**src/rtl/regfile_wport.sv**
```systemverilog
// Register file write port: writes queue in a small FIFO and retire one per cycle into
// the register array. Register 0 is hardwired to zero.
module regfile_wport #(
  parameter int NREG  = 32,
  parameter int WIDTH = 32,
  parameter int DEPTH = 2
) (
  input  logic                      clock,
  input  logic                      ctrl_reset_n,
  input  logic                      wr_valid,
  output logic                      wr_ready,
  input  logic [$clog2(NREG)-1:0]   wr_addr,
  input  logic [WIDTH-1:0]          wr_data,
  input  logic                      hold,
  input  logic                      flush,
  output logic [NREG*WIDTH-1:0]     regs_flat,
  output logic                      commit,
  output logic [$clog2(NREG)-1:0]   commit_addr,
  output logic [$clog2(DEPTH):0]    pending
);

  localparam int AW = $clog2(NREG);
  localparam int PW = $clog2(DEPTH);
  localparam int CW = PW + 1;

  logic [AW-1:0]    fifo_addr [DEPTH];
  logic [WIDTH-1:0] fifo_data [DEPTH];
  logic [PW-1:0]    wptr;
  logic [PW-1:0]    rptr;
  logic [CW-1:0]    count;
  logic [WIDTH-1:0] regs [1:NREG-1];

  logic             push;
  logic             pop;
  logic [AW-1:0]    head_addr;
  logic [WIDTH-1:0] head_data;
  logic [NREG-1:1]  wsel;

  // Ready looks only at the registered count, so a same-cycle pop never frees a full slot.
  assign wr_ready  = ctrl_reset_n && (count < CW'(DEPTH)) && !flush;
  assign push      = wr_valid && wr_ready;
  assign pop       = (count != '0) && !hold && !flush;
  assign head_addr = fifo_addr[rptr];
  assign head_data = fifo_data[rptr];
  assign pending   = count;

  always_ff @(posedge clock or negedge ctrl_reset_n) begin
    if (!ctrl_reset_n) begin
      wptr        <= '0;
      rptr        <= '0;
      count       <= '0;
      commit      <= 1'b0;
      commit_addr <= '0;
    end else if (flush) begin
      wptr   <= '0;
      rptr   <= '0;
      count  <= '0;
      commit <= 1'b0;
    end else begin
      if (push) wptr <= wptr + 1'b1;
      if (pop)  rptr <= rptr + 1'b1;
      count  <= count + CW'(push) - CW'(pop);
      commit <= pop;
      if (pop) commit_addr <= head_addr;
    end
  end

  // FIFO payload carries no reset; occupancy is tracked by count alone.
  always_ff @(posedge clock) begin
    if (push) begin
      fifo_addr[wptr] <= wr_addr;
      fifo_data[wptr] <= wr_data;
    end
  end

  always_comb begin
    wsel = '0;
    for (int k = 1; k < NREG; k++) begin
      wsel[k] = pop && (head_addr == AW'(k));
    end
  end

  always_ff @(posedge clock or negedge ctrl_reset_n) begin
    if (!ctrl_reset_n) begin
      for (int k = 1; k < NREG; k++) regs[k] <= '0;
    end else begin
      for (int k = 1; k < NREG; k++) begin
        if (wsel[k]) regs[k] <= head_data;
      end
    end
  end

  assign regs_flat[WIDTH-1:0] = '0;
  for (genvar k = 1; k < NREG; k++) begin : g_flat
    assign regs_flat[k*WIDTH +: WIDTH] = regs[k];
  end

endmodule

```
**config.mk**
```make
export PLATFORM = ihp-sg13g2
export DESIGN_NAME = regfile_wport
export DESIGN_NICKNAME = d
export VERILOG_FILES = /design/src/rtl/regfile_wport.sv
export SDC_FILE = /design/constraint.sdc
export NUM_CORES = 1
export LEC_CHECK = 0
export BUFFER_PORTS_ARGS = -buffer_cell sg13g2_buf_2
export CORE_MARGIN = 24
export CORE_UTILIZATION = 58
export DETAILED_ROUTE_END_ITERATION = 7
export PLACE_DENSITY = 0.87
export SLEW_MARGIN = 25
export SYNTH_ARGS = -nofsm -noshare
export SYNTH_HDL_FRONTEND = slang
export SYNTH_SLANG_ARGS = --single-unit
```
**constraint.sdc**
```tcl
create_clock -name clock -period 2.3 [get_ports clock]
set_input_delay 0.46 -clock clock [delete_from_list [all_inputs] [get_ports clock]]
set_output_delay 0.46 -clock clock [all_outputs]
set_load 0.05 [all_outputs]
```
==> results of run 1 <==
## placed cells by master, fill, tap and decap left out, types with 9 or more instances in the layout
cell type,count
buf_2,1105
mux2_1,1099
dfrbpq_1,1076
buf_1,440
buf_16,191
tiehi,74
tielo,32
buf_8,30
nor3_1,19
nor2_1,15
nor3_2,14
buf_4,11
a21oi_1,9
a22oi_1,9
## sequential cells by signal, summed over array words and instances, names as in the netlist
signal and count:
commit_addr 5, pending 2, fifo_addr 10, commit 1
wptr 1, rptr 1, fifo_data 64, regs_flat 992
## kinds of logic after synthesis
| family | count (synthesis) |
|---|---|
| multiplexers | 1100 |
| flip-flops | 1076 |
| buffers and inverters | 325 |
| AND/OR/NAND/NOR | 62 |
| AO/OA/AOI/OAI | 20 |
| XOR/XNOR | 2 |
| other | 2 |
## what timing repair did
item                                   CTS  global route
endpoints found under the hold margin    0             0
resized for setup                        0             3
setup endpoints to repair                0            38
## per-layer routing
| layer | part of all wire [%] | wire [µm] | vias to the layer above |
|---|---|---|---|
| Metal1 | - | - | 12854 |
| Metal4 | 4.7 | 10300 | 31 |
| Metal5 | 0.15 | 329 | - |
| Metal2 | 52 | 114000 | 14713 |
| Metal3 | 44 | 96400 | 1131 |
## worst max-delay path by stage
stage	start	endpoint	depth (start not counted)
6_report	rptr$_DFFE_PN0P_	regs_flat[760]$_DFFE_PN0P_	7
4_1_cts	rptr$_DFFE_PN0P_	regs_flat[669]$_DFFE_PN0P_	7
5_1_grt	rptr$_DFFE_PN0P_	regs_flat[705]$_DFFE_PN0P_	7
3_3_place_gp	flush	regs_flat[673]$_DFFE_PN0P_	9
2_1_floorplan	flush	wr_ready	2
3_5_place_dp	rptr$_DFFE_PN0P_	regs_flat[676]$_DFFE_PN0P_	7
## cell type report
class / instances / area share (%)
Sequential cell: 1076 / 54.3
Inverter: 7 / 0.0392
Tie cell: 106 / 0.792
Clock inverter: 1 / 0.0112
Timing Repair Buffer: 1586 / 14.5
Multi-Input combinational cell: 1184 / 21.4
Clock buffer: 191 / 8.92
## power by group through the flow
stage	sequential (mW)	clock, mW	combinational, mW
floorplan	30.8	0	1.93
detailed placement	28.7	0	6.95
global placement	28.7	0	6.82
CTS	28.6	17.9	7.04
finish	28.6	18.0	7.06
global route	28.7	18.5	7.38
## through the flow
| step | hold WS [ps] | power [mW] |
|---|---|---|
| floorplan | 299 | 32.7 |
| detailed placement | 295 | 35.7 |
| finish | 254 | 53.7 |
| CTS | 166 | 53.5 |
| global placement | 293 | 35.5 |
| global route | 174 | 54.6 |
## critical path, stage by stage (launching register included)
cell	delay [ps]
dfrbpq_1	300
buf_1	220
and2_1	170
a22oi_1	370
nor3_1	260
buf_1	280
buf_1	230
mux2_1	210
==> metrics.csv, run 1 <==
metric;value;unit
rrSetupSlack;140;ps
relSlewSlack;76.0;%
r2r-start;rptr$_DFFE_PN0P_;
crit_type;reg -> reg;
yosys_warnings;1;
die_x;419;µm
use_metal2;38.7;%
syn_area;79900;µm²
taps;0;
cts_max_level;5;
ys_types;24;
overflow;0;
synth_simple_gate_area_share;0.777;%
register_area;52700;µm²
io_buffers;1042;
final_util;71.4;%
initial_utilization;58.7;%
dieArea;176000;µm²
syn_to_final_growth;21.6;%
p_comb_share;13.2;%
wl;221000;µm
route.detailed.drc;0;
layout_min_cycle_time;2160;ps
start_kind;register;
synth_top_flop_cell;dfrbpq_1;
setup_viol;0;
multiInputGateArea;20800;µm²
instances_no_fill;4151;
worstHoldPathType;in -> reg;
diodes;0;
busiest_layer;Metal2;
metal3_usage;24.4;%
die_height;419;µm
rr_worst_depth;7;
placeableCoreArea;136000;µm²
synth_cells;2587;
nNetsFinal;4187;
cts.sink_count;1076;
fin_crit_sh;93.9;%
fmax;463;MHz
cts_made_buffers;184;
cts_setup_buffers;0;
drive_above_1_share;32.6;%
drt_pass1_iterations;4;
min_to;fifo_data[0][27]$_DFFE_PP_;
clk_pin_slew;20;ps
critPathArrivalTime;2440;ps
required;2580;ps
io_pins;1075;
vias;28729;
first_iter_violations;2361;
grt_use_total;15.6;%
synth_common_cells;mux2_1 (1,099), dfrbpq_1 (1,076), buf_1 (132);
dp_slack;107;ps
synth_seq_cells;1076;
p_sw_share;22.0;%
p_int;41.8;mW
power-per-cell-area;553;nW/µm²
fin_ws;141;ps
clock_power_share;33.5;%
yosysSeqAreaShare;66.0;%
yosys-top-cells-area;dfrbpq_1 (66%), mux2_1 (25%), buf_16 (4.4%);
place_congestion;0.633;
max-cap-violations;0;
grtUsagemetal4;0.911;%
hold_path_startpoint;wr_data[27];
grt_pass1_wl;300000;µm
antenna_found_initial;0;
worst_pin_slew;603;ps
switching_power;11.8;mW
maxSlewViolCount;0;
p_seq_share;53.4;%
max-vdd-ir-drop;0.00819;V
yosysMostFrequentCell;mux2_1;
cts_tree;done;
vias_per_cell;6.92;
fill_cells;4808;
yosys.area.top_type_share;66.0;%
violations;fanout limit;
critPathMaxFanout;8;
fin_worst_skew;20.3;ps
synth-xor-area-share;0.0363;%
r2r-end;regs_flat[760]$_DFFE_PN0P_;
fanout_violations;1;
hpwl;166000;µm
worstHoldPathCells;2;
cts_hold_buf;0;
avgRoutedWirePerCell;53.3;µm
rows;97;
p_leak;3410;nW
clk_path_buf_depth;4;
clk_latency;410;ps
grt_max_degree;17;
synth_compound_area_share;0.247;%
root_buffer;buf_16;
final_area;97100;µm²
place_inst;3959;
ant_nets;0;
rsz0062_at_grt;no;
hold_viol;0;
synth_mux_area_share;25.0;%
setup_tns;0;ps
yosysTopAreaCell;dfrbpq_1;
placedInstanceArea;88400;µm²
synth_comb_area_leader;multiplexers;
outcome;finished, violations left;
syn_area_per_cell;30.9;µm²
endpoint_kind;register;
grt_pass1_vias;29165;
Power figures use the tool's default switching activity.
==> run 2: changes to the inputs <==
--- a/config.mk
+++ b/config.mk
@@ -5,9 +5,11 @@
 export SDC_FILE = /design/constraint.sdc
 export NUM_CORES = 1
 export LEC_CHECK = 0
+export ABC_AREA = 1
 export BUFFER_PORTS_ARGS = -buffer_cell sg13g2_buf_2
-export CORE_MARGIN = 24
-export CORE_UTILIZATION = 58
+export CORE_MARGIN = 20
+export CORE_UTILIZATION = 60
+export CTS_CLUSTER_DIAMETER = 120
 export DETAILED_ROUTE_END_ITERATION = 7
 export PLACE_DENSITY = 0.87
 export SLEW_MARGIN = 25
==> run 2 against run 1 <==
  * The run still ends with fanout limit unresolved
  * Cell count increased by 61%
  * Setup slack improved by 100 ps
  * Power increased by 9.2%
  * Critical path type unchanged
==> metrics.csv, run 2 <==
metric;value;unit;change
synth_seq_cells;1076;;unchanged
required;2590;ps;about the same
syn_area;101000;µm²;+27%
critPathMaxFanout;8;;unchanged
rrSetupSlack;250;ps;+100 ps
avgRoutedWirePerCell;42.5;µm;-20%
drive_above_1_share;47.8;%;+15 points
crit_type;reg -> reg;;
worstHoldPathCells;3;;+1
grt_max_degree;17;;unchanged
synth_cells;4924;;+90%
drt_pass1_iterations;5;;+1
hold_viol;0;;unchanged
power-per-cell-area;521;nW/µm²;-5.8%
instances_no_fill;6676;;+61%
place_inst;6477;;+64%
cts.sink_count;1076;;unchanged
synth_top_flop_cell;dfrbpq_1;;
io_pins;1075;;unchanged
ys_types;26;;+8.3%
max-cap-violations;0;;unchanged
cp_num_buf_inv;4;;+1
fmax;487;MHz;+5.1%
taps;0;;unchanged
grt_use_total;17.3;%;+1.7 points
grtUsagemetal4;2.18;%;+1.3 points
critPathArrivalTime;2340;ps;-100 ps
nNetsFinal;6706;;+60%
p_leak;4390;nW;+29%
cts_tree;done;;
setup_tns;0;ps;unchanged
ctsResizeCount;0;;unchanged
overflow;0;;unchanged
placeableCoreArea;166000;µm²;+22%
r2r-start;rptr$_DFFE_PN0P_;;
clk_path_buf_depth;4;;unchanged
r2r-end;regs_flat[565]$_DFFE_PN0P_;;
fin_crit_sh;89.3;%;-4.6 points
cts_made_buffers;185;;+0.54%
p_total;58.6;mW;+9.2%
grt_pass1_wl;393000;µm;+31%
cts_setup_buffers;0;;unchanged
worstSetupStartpoint;rptr$_DFFE_PN0P_;;
layout_min_cycle_time;2050;ps;-105 ps
start_kind;register;;
yosys.area.top_type_share;52.1;%;-14 points
rows;107;;+10%
fin_worst_skew;28.8;ps;+8.54 ps
die_height;450;µm;+7.5%
endpoint_kind;register;;
ant_nets;0;;unchanged
crit_path_frequent_cell;buf_1;;
grt_pass1_vias;42824;;+47%
first_iter_violations;4210;;+78%
dieArea;203000;µm²;+16%
final_cell_mix;nand2_2 (1,720), buf_2 (1,159), dfrbpq_1 (1,076);;
crit_chain;buf_1 > buf_1 > buf_1 > mux2_1 > buf_2 > nand3_1 > nand2_2;;
final_common_cell;nand2_2;;
metal3_usage;27.5;%;+3.1 points
worst_pin_slew;592;ps;-10.8 ps
root_buffer;buf_16;;
hpwl;219000;µm;+32%
vias_per_cell;6.68;;-3.5%
initial_utilization;61.0;%;+2.3 points
cts_hold_buf;0;;unchanged
wl;284000;µm;+28%
busiest_layer;Metal2;;
syn_to_final_growth;11.3;%;
rsz0062_at_grt;no;;
vias;44566;;+55%
syn_area_per_cell;20.5;µm²;-34%
hold_path_startpoint;wr_data[25];;
min_to;fifo_data[1][25]$_DFFE_PP_;;
die_x;450;µm;+7.5%
synth_common_cells;nand2_2 (1,720), dfrbpq_1 (1,076), nand3_1 (995);;
place_congestion;0.629;;-0.71%
max_stage_delay;520;ps;+150 ps
yosysSeqAreaShare;52.1;%;-14 points
clk_latency;430;ps;+20 ps
slowest_stage;mux2_1;;
setup_viol;0;;unchanged
largest_reg_flops;992;;unchanged
route.detailed.drc;0;;unchanged
max-vdd-ir-drop;0.0207;V;+150%
placedInstanceArea;104000;µm²;+17%
yosys-top-cells-area;dfrbpq_1 (52%), nand2_2 (19%), buf_16 (9.6%);;
yosysMostFrequentCell;nand2_2;;
fanout_violations;2;;+1
dp_slack;94.5;ps;-12.0 ps
antenna_found_initial;0;;unchanged
final_area;113000;µm²;+16%
use_metal2;41.1;%;+2.5 points
clk_pin_slew;20;ps;about the same
outcome;finished, violations left;;
violations;fanout limit;;
fin_ws;245;ps;+105 ps
cts_max_level;5;;unchanged
cpLargestDelayFamily;buffers and inverters;;
relSlewSlack;76.4;%;+0.43 points
rr_worst_depth;7;;unchanged
yosysTopAreaCell;dfrbpq_1;;
yosys_warnings;1;;unchanged
maxSlewViolCount;0;;unchanged
worstHoldPathType;in -> reg;;
io_buffers;1042;;unchanged
-- run 2: tightest hold or removal path: cells and delay by family --
kind | cells | cell delay (ps)
buffers and inverters | 2 | 100
AOI/OAI and AO/OA | 1 | 60
-- run 2: layout make-up --
cell class	count	area [µm²]
timing repair buffer	1982	17500
clock inverter	2	18.1
multi-input combinational	3265	32400
clock buffer	194	8800
fill	6939	53300
tie	106	769
antenna	3	16.3
inverter	48	274
sequential	1076	52700
-- run 2: worst max path at each step --
stage | end | cells after the start
6_report | regs_flat[565]$_DFFE_PN0P_ | 7
4_1_cts | regs_flat[565]$_DFFE_PN0P_ | 7
3_5_place_dp | regs_flat[62]$_DFFE_PN0P_ | 7
5_1_grt | regs_flat[565]$_DFFE_PN0P_ | 7
2_1_floorplan | regs_flat[257]$_DFFE_PN0P_ | 12
3_3_place_gp | regs_flat[597]$_DFFE_PN0P_ | 7
-- run 2: layer usage --
layer   wire length (µm)  part of all wire [%]
Metal2            133000                    47
Metal4             24000                   8.5
Metal5              1500                  0.53
Metal3            125000                    44
-- run 2: per-stage QoR --
stage	hold slack (ps)	utilization, %
after floorplan	267	-
after global placement	275	62.5
after detailed placement	278	62.5
after CTS	161	67.8
after global routing	144	67.8
final	242	67.9
-- run 2: power breakdown --
| group | switching (mW) | total, mW | internal [mW] |
|---|---|---|---|
| Clock | 6.04 | 18.3 | 12.3 |
| Combinational | 8.41 | 11.3 | 2.85 |
| Sequential | 1.09 | 29.0 | 27.9 |
| Total | 15.5 | 58.6 | 43.0 |
-- run 2: cell families after synthesis --
| family | share of synthesized area [%] |
|---|---|
| and+or+nand+nor | 30.7 |
| DFF | 52.1 |
| buffers and inverters | 15.8 |
| AOI/OAI and AO/OA | 0.806 |
| muxes | 0.574 |
| other | 0.0144 |
